===== config.mk =====
export PLATFORM = asap7
export DESIGN_NAME = memcpy_job_queue
export DESIGN_NICKNAME = d
export VERILOG_FILES = /design/src/rtl/memcpy_job_queue.sv
export SDC_FILE = /design/constraint.sdc
export NUM_CORES = 1
export LEC_CHECK = 0
export BUFFER_PORTS_ARGS = -buffer_cell BUFx2_ASAP7_75t_R
export CORE_UTILIZATION = 40
export CORNER = TC
export DETAILED_ROUTE_END_ITERATION = 8
export HOLD_SLACK_MARGIN = 8.0
export PLACE_DENSITY = 0.69
export SYNTH_ARGS = -nofsm -noshare
export SYNTH_HDL_FRONTEND = slang
export SYNTH_SLANG_ARGS = --single-unit

===== constraint.sdc =====
# times in ps, capacitances in fF
create_clock -name clk -period 420 [get_ports clk]
set_input_delay 0 -clock clk [delete_from_list [all_inputs] [get_ports clk]]
set_output_delay 0 -clock clk [all_outputs]
set_load 5 [all_outputs]

===== src/rtl/memcpy_job_queue.sv =====
// memcpy_job_queue: descriptor FIFO feeding a copy engine with at most one job outstanding.
// Optional build macro MEMCPY_JOB_TIMEOUT_EN adds a WAIT watchdog (timeout_cycles / timeout_err).
//
// state  | meaning
// IDLE   | pop next descriptor; zero-length retires in place, otherwise latch it for the engine
// LAUNCH | memcpy_* operands stable; memcpy_start is registered on the exit edge
// WAIT   | job outstanding; retire on a fresh rising edge of memcpy_done
module memcpy_job_queue #(
  parameter int ADDR_WIDTH = 64,
  parameter int DEPTH_LOG2 = 2
) (
  input  logic                  clk,
  input  logic                  rst,
  input  logic                  desc_valid,
  output logic                  desc_ready,
  input  logic [ADDR_WIDTH-1:0] desc_src,
  input  logic [ADDR_WIDTH-1:0] desc_tgt,
  input  logic [63:0]           desc_len,
  output logic [ADDR_WIDTH-1:0] memcpy_src_addr,
  output logic [ADDR_WIDTH-1:0] memcpy_tgt_addr,
  output logic [63:0]           memcpy_len,
  output logic                  memcpy_start,
  input  logic                  memcpy_done,
`ifdef MEMCPY_JOB_TIMEOUT_EN
  input  logic [31:0]           timeout_cycles,
  output logic                  timeout_err,
`endif
  output logic                  job_done,
  output logic [15:0]           job_cnt,
  output logic                  busy,
  output logic                  zero_len_err
);

  localparam int DEPTH   = 1 << DEPTH_LOG2;
  localparam int ENTRY_W = 2 * ADDR_WIDTH + 64;

  typedef enum logic [1:0] {IDLE, LAUNCH, WAIT} state_t;

  state_t                state, state_d;
  logic [ENTRY_W-1:0]    fifo_mem [DEPTH];
  logic [DEPTH_LOG2-1:0] wr_ptr, rd_ptr;
  logic [DEPTH_LOG2:0]   fifo_cnt;
  logic                  fifo_full, fifo_empty;
  logic                  push, pop;
  logic [ADDR_WIDTH-1:0] head_src, head_tgt;
  logic [63:0]           head_len;
  logic                  load, start_d, retire, zero_set;
  logic                  done_q, done_rise;

  assign fifo_full  = (fifo_cnt == (DEPTH_LOG2 + 1)'(DEPTH));
  assign fifo_empty = (fifo_cnt == '0);
  assign desc_ready = ~fifo_full;
  assign push       = desc_valid & ~fifo_full;
  assign {head_src, head_tgt, head_len} = fifo_mem[rd_ptr];
  assign busy       = ~fifo_empty | (state != IDLE);

  // A level still high when WAIT is entered shows done_q=1, so only a new edge retires.
  assign done_rise  = memcpy_done & ~done_q;

`ifdef MEMCPY_JOB_TIMEOUT_EN
  logic [31:0] wait_cnt;
  logic        timeout_hit, tmo_set;

  assign timeout_hit = (timeout_cycles != '0) && ((wait_cnt + 32'd1) == timeout_cycles);

  always_ff @(posedge clk) begin
    if (rst) begin
      wait_cnt    <= '0;
      timeout_err <= 1'b0;
    end else begin
      if (state == LAUNCH)
        wait_cnt <= '0;
      else if (state == WAIT)
        wait_cnt <= wait_cnt + 32'd1;
      if (tmo_set)
        timeout_err <= 1'b1;
    end
  end
`endif

  always_ff @(posedge clk) begin
    if (push)
      fifo_mem[wr_ptr] <= {desc_src, desc_tgt, desc_len};
  end

  always_ff @(posedge clk) begin
    if (rst) begin
      wr_ptr   <= '0;
      rd_ptr   <= '0;
      fifo_cnt <= '0;
    end else begin
      if (push)
        wr_ptr <= wr_ptr + 1'b1;
      if (pop)
        rd_ptr <= rd_ptr + 1'b1;
      case ({push, pop})
        2'b10:   fifo_cnt <= fifo_cnt + 1'b1;
        2'b01:   fifo_cnt <= fifo_cnt - 1'b1;
        default: fifo_cnt <= fifo_cnt;
      endcase
    end
  end

  always_ff @(posedge clk) begin
    if (rst)
      state <= IDLE;
    else
      state <= state_d;
  end

  always_comb begin
    state_d  = state;
    pop      = 1'b0;
    load     = 1'b0;
    start_d  = 1'b0;
    retire   = 1'b0;
    zero_set = 1'b0;
`ifdef MEMCPY_JOB_TIMEOUT_EN
    tmo_set  = 1'b0;
`endif
    case (state)
      IDLE: begin
        if (!fifo_empty) begin
          pop = 1'b1;
          if (head_len == '0) begin
            retire   = 1'b1;
            zero_set = 1'b1;
          end else begin
            load    = 1'b1;
            state_d = LAUNCH;
          end
        end
      end
      LAUNCH: begin
        start_d = 1'b1;
        state_d = WAIT;
      end
      WAIT: begin
        if (done_rise) begin
          retire  = 1'b1;
          state_d = IDLE;
        end
`ifdef MEMCPY_JOB_TIMEOUT_EN
        else if (timeout_hit) begin
          retire  = 1'b1;
          tmo_set = 1'b1;
          state_d = IDLE;
        end
`endif
      end
      default: state_d = IDLE;
    endcase
  end

  // Operands only change on a pop, so they stay stable through LAUNCH and WAIT.
  always_ff @(posedge clk) begin
    if (rst) begin
      done_q          <= 1'b0;
      memcpy_src_addr <= '0;
      memcpy_tgt_addr <= '0;
      memcpy_len      <= '0;
      memcpy_start    <= 1'b0;
      job_done        <= 1'b0;
      job_cnt         <= '0;
      zero_len_err    <= 1'b0;
    end else begin
      done_q       <= memcpy_done;
      memcpy_start <= start_d;
      job_done     <= retire;
      if (retire)
        job_cnt <= job_cnt + 16'd1;
      if (zero_set)
        zero_len_err <= 1'b1;
      if (load) begin
        memcpy_src_addr <= head_src;
        memcpy_tgt_addr <= head_tgt;
        memcpy_len      <= head_len;
      end
    end
  end

endmodule


==> results of run 1 <==
[flip-flops by register name, summed over array words and instances, names as in the netlist, named ones only]
name,flops
memcpy_tgt_addr,64
rd_ptr,2
job_cnt,16
job_done,1
memcpy_src_addr,64
fifo_mem,768
done_q,1
zero_len_err,1
wr_ptr,2
fifo_cnt,3
memcpy_len,64
state,2
memcpy_start,1
[cell families (layout without fill, tap and decap cells)]
family                    Yosys count  in the layout  synth area share
AOI/OAI and AO/OA                1737           1737             0.265
xor gates and xnor gates            8              8           0.00209
buffers and inverters             995           3103            0.0897
DFF                               991            991             0.465
and+or+nand+nor                  1264           1264             0.179
[report_power, final]
group | total [mW] | switching (mW) | internal [mW]
Sequential | 5.13 | 0.631 | 4.50
Combinational | 5.67 | 2.57 | 3.10
Clock | 2.12 | 1.02 | 1.10
[per-layer routing]
layer	routed length, µm	up-vias	share of wire	track usage
M1	-	20400	-	-
M2	5880	27000	0.37	0.239
M3	7950	2799	0.50	0.220
M4	1580	370	0.10	0.0246
M5	409	2	0.026	0.0220
M6	2	0	0.00013	0
M7	0	-	0	0
[cells in the final DEF (no fill, tap or decap), drive strengths merged]
master	synthesis	layout
CKINVDC	0	3
INV	606	621
AOI21	5	5
AND2	10	10
AND4	1	1
AO21	1303	1303
OR5	4	4
AOI211	1	1
OA211	415	415
NOR2	941	941
AND3	15	15
OR4	28	28
AO31	1	1
OA21	3	3
OR2	29	29
OR3	14	14
DFFHQN	991	991
OAI21	9	9
XNOR2	8	8
BUF	389	2479
NAND2	222	222
[worst min-delay path, cell delays in order]
cell    delay, ps
BUFx2          15
BUFx2          17
BUFx2          17
BUFx2          17
BUFx2          18
BUFx2          19
AO21x1         20
BUFx2          18
[path summary, 6_finish.rpt]
path	slack, ps	from	cells past startpoint	endpoint
max	-152	register	8	memcpy_tgt_addr[58]$_SDFFE_PP0P_
min	16	desc_len[42]	8	fifo_mem[3][42]$_DFFE_PP_
max reg2reg	-152	register	8	memcpy_tgt_addr[58]$_SDFFE_PP0P_
min reg2reg	55	zero_len_err$_SDFFE_PP0P_	1	zero_len_err$_SDFFE_PP0P_
[final cells by class]
type	count	share of cell area
clock buffers	82	0.0266
clock inverters	18	0.00295
inverters	606	0.0326
multi-input cells	3009	0.340
flip-flops and latches	991	0.354
well taps	363	0.0130
repair buffers	2397	0.230
[repair_timing]
action                     4_1_cts  5_1_grt
setup endpoints to repair      211      211
hold buffers                  1179      386
resized for setup               21       20
pin swaps                        2       14
cloned                           0        4
hold endpoints to repair       797      249
setup buffers                    0        5
==> impl_metrics.env, run 1 <==
export IMPL_endpoint_kind="register"
export IMPL_peakVddDrop_uv=5580
export IMPL_drv_cap=0
export IMPL_place_area_um2=673
export IMPL_dp_slack_ps=-86.0
export IMPL_buffer_ports_inserted=408
export IMPL_die_x_um=41.4
export IMPL_tritoncts="done"
export IMPL_report_final_slew_viol_count=16
export IMPL_crit_fanout=96
export IMPL_grt_pass1_wl_mm=23.3
export IMPL_ys_ff_latch=991
export IMPL_area_growth_pct=31.1
export IMPL_routedWlPerCell_um=2.12
export IMPL_crit_family="buffers and inverters"
export IMPL_clk_root_buffer_cell="BUFx8"
export IMPL_async_reset_ff_frac=0
export IMPL_yosysTopAreaCell="DFFHQNx1"
export IMPL_fin_skew_ps=12.8
export IMPL_leakage_nw=715
export IMPL_worst_slack_ps=-152
export IMPL_ys_types=24
export IMPL_holdCritPathClass="input pin to register"
export IMPL_seqCellArea_um2=289
export IMPL_critical_path_max_stage_delay_ps=80
export IMPL_die_h_um=41.4
export IMPL_cp_start_kind="register"
export IMPL_route_detailed_drc=0
export IMPL_arrival_ps=670
export IMPL_worst_pin_slew_ps=324
export IMPL_first_global_vias=44600
export IMPL_postSynthAreaPerCell_um2=0.125
export IMPL_grt_start_max_net_pins=137
export IMPL_clkSlewWorstSetupHoldPaths_ps=24
export IMPL_max_freq_ghz=1.75
export IMPL_dp_cells=5790
export IMPL_nNetsFinal=7255
export IMPL_stdcell_count=7466
export IMPL_routed_wl_mm=15.8
export IMPL_syn_area_um2=622
export IMPL_min_period_over_period=1.36
export IMPL_nFillCells=7179
export IMPL_io_pins=409
export IMPL_grt_usage=0.104
export IMPL_finalCoreUtilization=0.529
export IMPL_multi_input_area_um2=277
export IMPL_status="complete, but fails checks"
export IMPL_cts_buffer_depth=3
export IMPL_synthTopCellsByArea="DFFHQNx1 (46%), AO21x1 (18%), NOR2x1 (13%)"
export IMPL_start_util=0.404
export IMPL_syn_num_nets=5191
export IMPL_yosysTopAreaCellShare=0.465
export IMPL_insertedDiodeCount=0
export IMPL_timing_hold_ws_ps=16.4
export IMPL_core_area_um2=1540
export IMPL_postLayoutCellArea_um2=815
export IMPL_final_layout_size_suffix_gt1_frac=0.418
export IMPL_core_rowCount=145
export IMPL_cp_cell_sequence="BUFx12f -> BUFx6f -> BUFx12f -> BUFx16f -> BUFx24 -> OA211x2 -> AO21x1 -> OA211x2"
export IMPL_synth_commonest_cells="AO21x1 (1303), DFFHQNx1 (991), NOR2x1 (941)"
export IMPL_dp_hpwl_mm=9.97
export IMPL_first_iter_violations=1076
export IMPL_syn_inst=4995
export IMPL_yosys_most_used_dff="DFFHQNx1"
export IMPL_seq_area_frac_synth=0.465
export IMPL_ctsHtreeMaxLevel=2
export IMPL_min_period_ps=572
export IMPL_finalWeightedCongestion=0.577
export IMPL_clkLatencyLatePin_ps=110
export IMPL_synth_most_common_cell="AO21x1"
export IMPL_cp_num_buf_inv=5
export IMPL_via_count=50600
export IMPL_violations="max-slew violations, negative setup slack"
export IMPL_setup_viol=211
export IMPL_grt_overflow=0
export IMPL_cts_buffers=54
export IMPL_yosysWarnings=1
export IMPL_via_per_inst=6.78
export IMPL_tns_ps=-18429
export IMPL_first_pass_iters=4
export IMPL_die_area_um2=1720
export IMPL_timing_slew_headroom=-0.0124
export IMPL_rsz0062_at_grt="true"
export IMPL_crit_path_top_delay_cell="DFFHQNx3"
export IMPL_p_total_mw=12.9
export IMPL_hold_violations=0
export IMPL_crit_required_ps=518
export IMPL_powerDensity_nw_per_um2=15800
export IMPL_ant_nets=0
export IMPL_crit_type="register to register"
export IMPL_cts_sinks=991
Note: power is estimated with default switching activity, not from simulation.
==> run 2: changes to the inputs <==
--- a/config.mk
+++ b/config.mk
@@ -5,6 +5,7 @@
 export SDC_FILE = /design/constraint.sdc
 export NUM_CORES = 1
 export LEC_CHECK = 0
+export ABC_AREA = 1
 export BUFFER_PORTS_ARGS = -buffer_cell BUFx2_ASAP7_75t_R
 export CORE_UTILIZATION = 40
 export CORNER = TC
==> impl_metrics.env, run 2 <==
export IMPL_dp_slack_ps=-46.1
export IMPL_min_period_ps=463
export IMPL_grt_start_max_net_pins=120
export IMPL_area_growth_pct=29.7
export IMPL_rsz0062_at_grt="true"
export IMPL_leakage_nw=703
export IMPL_syn_num_nets=5106
export IMPL_timing_hold_ws_ps=17.0
export IMPL_finalWeightedCongestion=0.555
export IMPL_first_global_vias=44400
export IMPL_stdcell_count=7322
export IMPL_worst_slack_ps=-42.6
export IMPL_crit_fanout=18
export IMPL_io_pins=409
export IMPL_core_area_um2=1600
export IMPL_mostFrequentLayoutCell="BUFx2"
export IMPL_powerDensity_nw_per_um2=17100
export IMPL_yosysTopAreaCellShare=0.450
export IMPL_endpoint="memcpy_len[57]$_SDFFE_PP0P_"
export IMPL_setup_viol=210
export IMPL_buffer_ports_inserted=408
export IMPL_grt_usage=0.0973
export IMPL_multi_input_area_um2=311
export IMPL_yosysTopAreaCell="DFFHQNx1"
export IMPL_nNetsFinal=7105
export IMPL_ctsHtreeMaxLevel=2
export IMPL_first_iter_violations=719
export IMPL_die_area_um2=1770
export IMPL_ant_nets=0
export IMPL_endpoint_kind="register"
export IMPL_worstReg2RegEnd="memcpy_len[57]$_SDFFE_PP0P_"
export IMPL_clkSlewWorstSetupHoldPaths_ps=19
export IMPL_start_util=0.402
export IMPL_synth_commonest_cells="NOR2x1 (1149), DFFHQNx1 (991), AO21x1 (837)"
export IMPL_yosys_most_used_dff="DFFHQNx1"
export IMPL_status="complete, but fails checks"
export IMPL_max_freq_ghz=2.16
export IMPL_via_count=49200
export IMPL_nFillCells=7377
export IMPL_via_per_inst=6.72
export IMPL_synth_most_common_cell="NOR2x1"
export IMPL_min_period_over_period=1.10
export IMPL_m3_length_mm=7.31
export IMPL_syn_inst=4910
export IMPL_first_pass_iters=4
export IMPL_peakVddDrop_uv=6140
export IMPL_cts_buffers=55
export IMPL_postSynthAreaPerCell_um2=0.131
export IMPL_reg2regPathDepth=15
export IMPL_reg2reg_slack_ps=-43
export IMPL_largest_reg_flops=768
export IMPL_drv_cap=0
export IMPL_worst_pin_slew_ps=406
export IMPL_wl_m2_mm=5.89
export IMPL_cts_buffer_depth=3
export IMPL_dp_cells=5624
export IMPL_wl_m4_mm=1.42
export IMPL_fin_skew_ps=14.2
export IMPL_report_final_slew_viol_count=141
export IMPL_timing_slew_headroom=-0.268
export IMPL_clkLatencyLatePin_ps=112
export IMPL_seqCellArea_um2=289
export IMPL_ys_types=28
export IMPL_grt_overflow=0
export IMPL_seq_area_frac_synth=0.450
export IMPL_synthTopCellsByArea="DFFHQNx1 (45%), NOR2x1 (16%), AO21x1 (11%)"
export IMPL_dp_hpwl_mm=9.37
export IMPL_die_h_um=42.1
export IMPL_tritoncts="done"
export IMPL_cts_sinks=991
export IMPL_hold_violations=0
export IMPL_grt_pass1_wl_mm=22.8
export IMPL_ys_ff_latch=991
export IMPL_top_register="fifo_mem"
export IMPL_syn_area_um2=642
export IMPL_async_reset_ff_frac=0
export IMPL_clk_root_buffer_cell="BUFx8"
export IMPL_holdCritPathClass="input pin to register"
export IMPL_die_x_um=42.1
export IMPL_insertedDiodeCount=0
export IMPL_violations="max-slew violations, negative setup slack"
export IMPL_final_cell_mix="BUFx2 (1980), NOR2x1 (1149), DFFHQNx1 (989), AO21x1 (836), NAND2x1 (426)"
export IMPL_tns_ps=-6548
export IMPL_arrival_ps=557
export IMPL_crit_required_ps=514
export IMPL_routedWlPerCell_um=2.05
export IMPL_cp_start_kind="register"
export IMPL_routed_wl_mm=15.0
export IMPL_crit_type="register to register"
export IMPL_core_rowCount=148
export IMPL_route_detailed_drc=0
export IMPL_yosysWarnings=1
export IMPL_place_area_um2=687
export IMPL_postLayoutCellArea_um2=833
export IMPL_final_layout_size_suffix_gt1_frac=0.354
run 2: changes by cell type after synthesis, sizes merged, moves of 29 or more:
| cell | before | now |
|---|---|---|
| OR2 | 29 | 0 |
| AOI21 | 5 | 339 |
| NAND2 | 222 | 426 |
| OA211 | 415 | 1 |
| NOR2 | 941 | 1159 |
| OAI21 | 9 | 276 |
| AO32 | 0 | 128 |
| INV | 606 | 295 |
| AO21 | 1303 | 837 |
run 2: stage by stage:
stage | util | total power, mW
2_1_floorplan | - | 10.1
3_3_place_gp | 0.429 | 11.3
3_5_place_dp | 0.429 | 11.3
4_1_cts | 0.500 | 14.0
5_1_grt | 0.521 | 14.7
6_report | 0.521 | 14.3
run 2: final cells by class:
cell class              count  area share
multi-input cells        3252       0.373
flip-flops and latches    991       0.347
repair buffers           2312       0.221
clock buffers              79      0.0265
inverters                 295      0.0159
well taps                 371      0.0130
clock inverters            20     0.00355
repair inverters            2    0.000455
run 2: timing repair:
| item | CTS | global route |
|---|---|---|
| hold buffers | 1148 | 420 |
| cloned | 4 | 6 |
| pin swaps | 4 | 1 |
| setup buffers | 7 | 14 |
| gates resized for setup | 35 | 28 |
| endpoints found under the hold margin | 834 | 301 |
| setup endpoints to repair | 210 | 210 |
run 2: how the worst min path moves through the flow:
stage / startpoint / endpoint / slack, ps / cells after the start
final: desc_src[61] / fifo_mem[0][189]$_DFFE_PP_ / 17 / 8
after CTS: desc_src[24] / fifo_mem[2][152]$_DFFE_PP_ / -95 / 2
after floorplan: memcpy_done / done_q$_SDFF_PP0_ / 7 / 1
after global routing: desc_len[18] / fifo_mem[1][18]$_DFFE_PP_ / 8 / 8
after global placement: desc_len[57] / fifo_mem[2][57]$_DFFE_PP_ / 30 / 2
after detailed placement: desc_tgt[16] / fifo_mem[0][80]$_DFFE_PP_ / 30 / 2
run 2: critical path, stage by stage (launching register included):
cell and delay, ps:
DFFHQNx3 79, BUFx12f 29, BUFx6f 32, OAI21x1 18, NOR2x1 18, NOR2x1 19, NOR2x1 18, NAND2x1 14
NOR2x1 19, NAND2x1 19, NOR2x1 14, AO21x2 36, BUFx6f 28, BUFx6f 29, AO21x1 32, AOI21x1 15
run 2: cell families (layout without fill, tap and decap cells):
| family | count (synthesis) | count (layout) | synth area share |
|---|---|---|---|
| DFF | 991 | 991 | 0.450 |
| xor gates and xnor gates | 11 | 11 | 0.00275 |
| buffers and inverters | 667 | 2708 | 0.0669 |
| and+or+nand+nor | 1629 | 1629 | 0.225 |
| AOI/OAI and AO/OA | 1612 | 1612 | 0.256 |
run 2: where the power goes:
part | leakage (nW) | total [mW] | switching [mW] | internal [mW]
logic | 439 | 6.80 | 3.56 | 3.24
clock network | 37.3 | 2.17 | 1.03 | 1.14
registers | 227 | 5.28 | 0.790 | 4.49
run 2: metal layers:
| metal | track usage | share of wire |
|---|---|---|
| M5 | 0.0194 | 0.023 |
| M7 | 0 | 0 |
| M3 | 0.197 | 0.49 |
| M2 | 0.239 | 0.39 |
| M4 | 0.0192 | 0.095 |
| M6 | 0 | 0 |
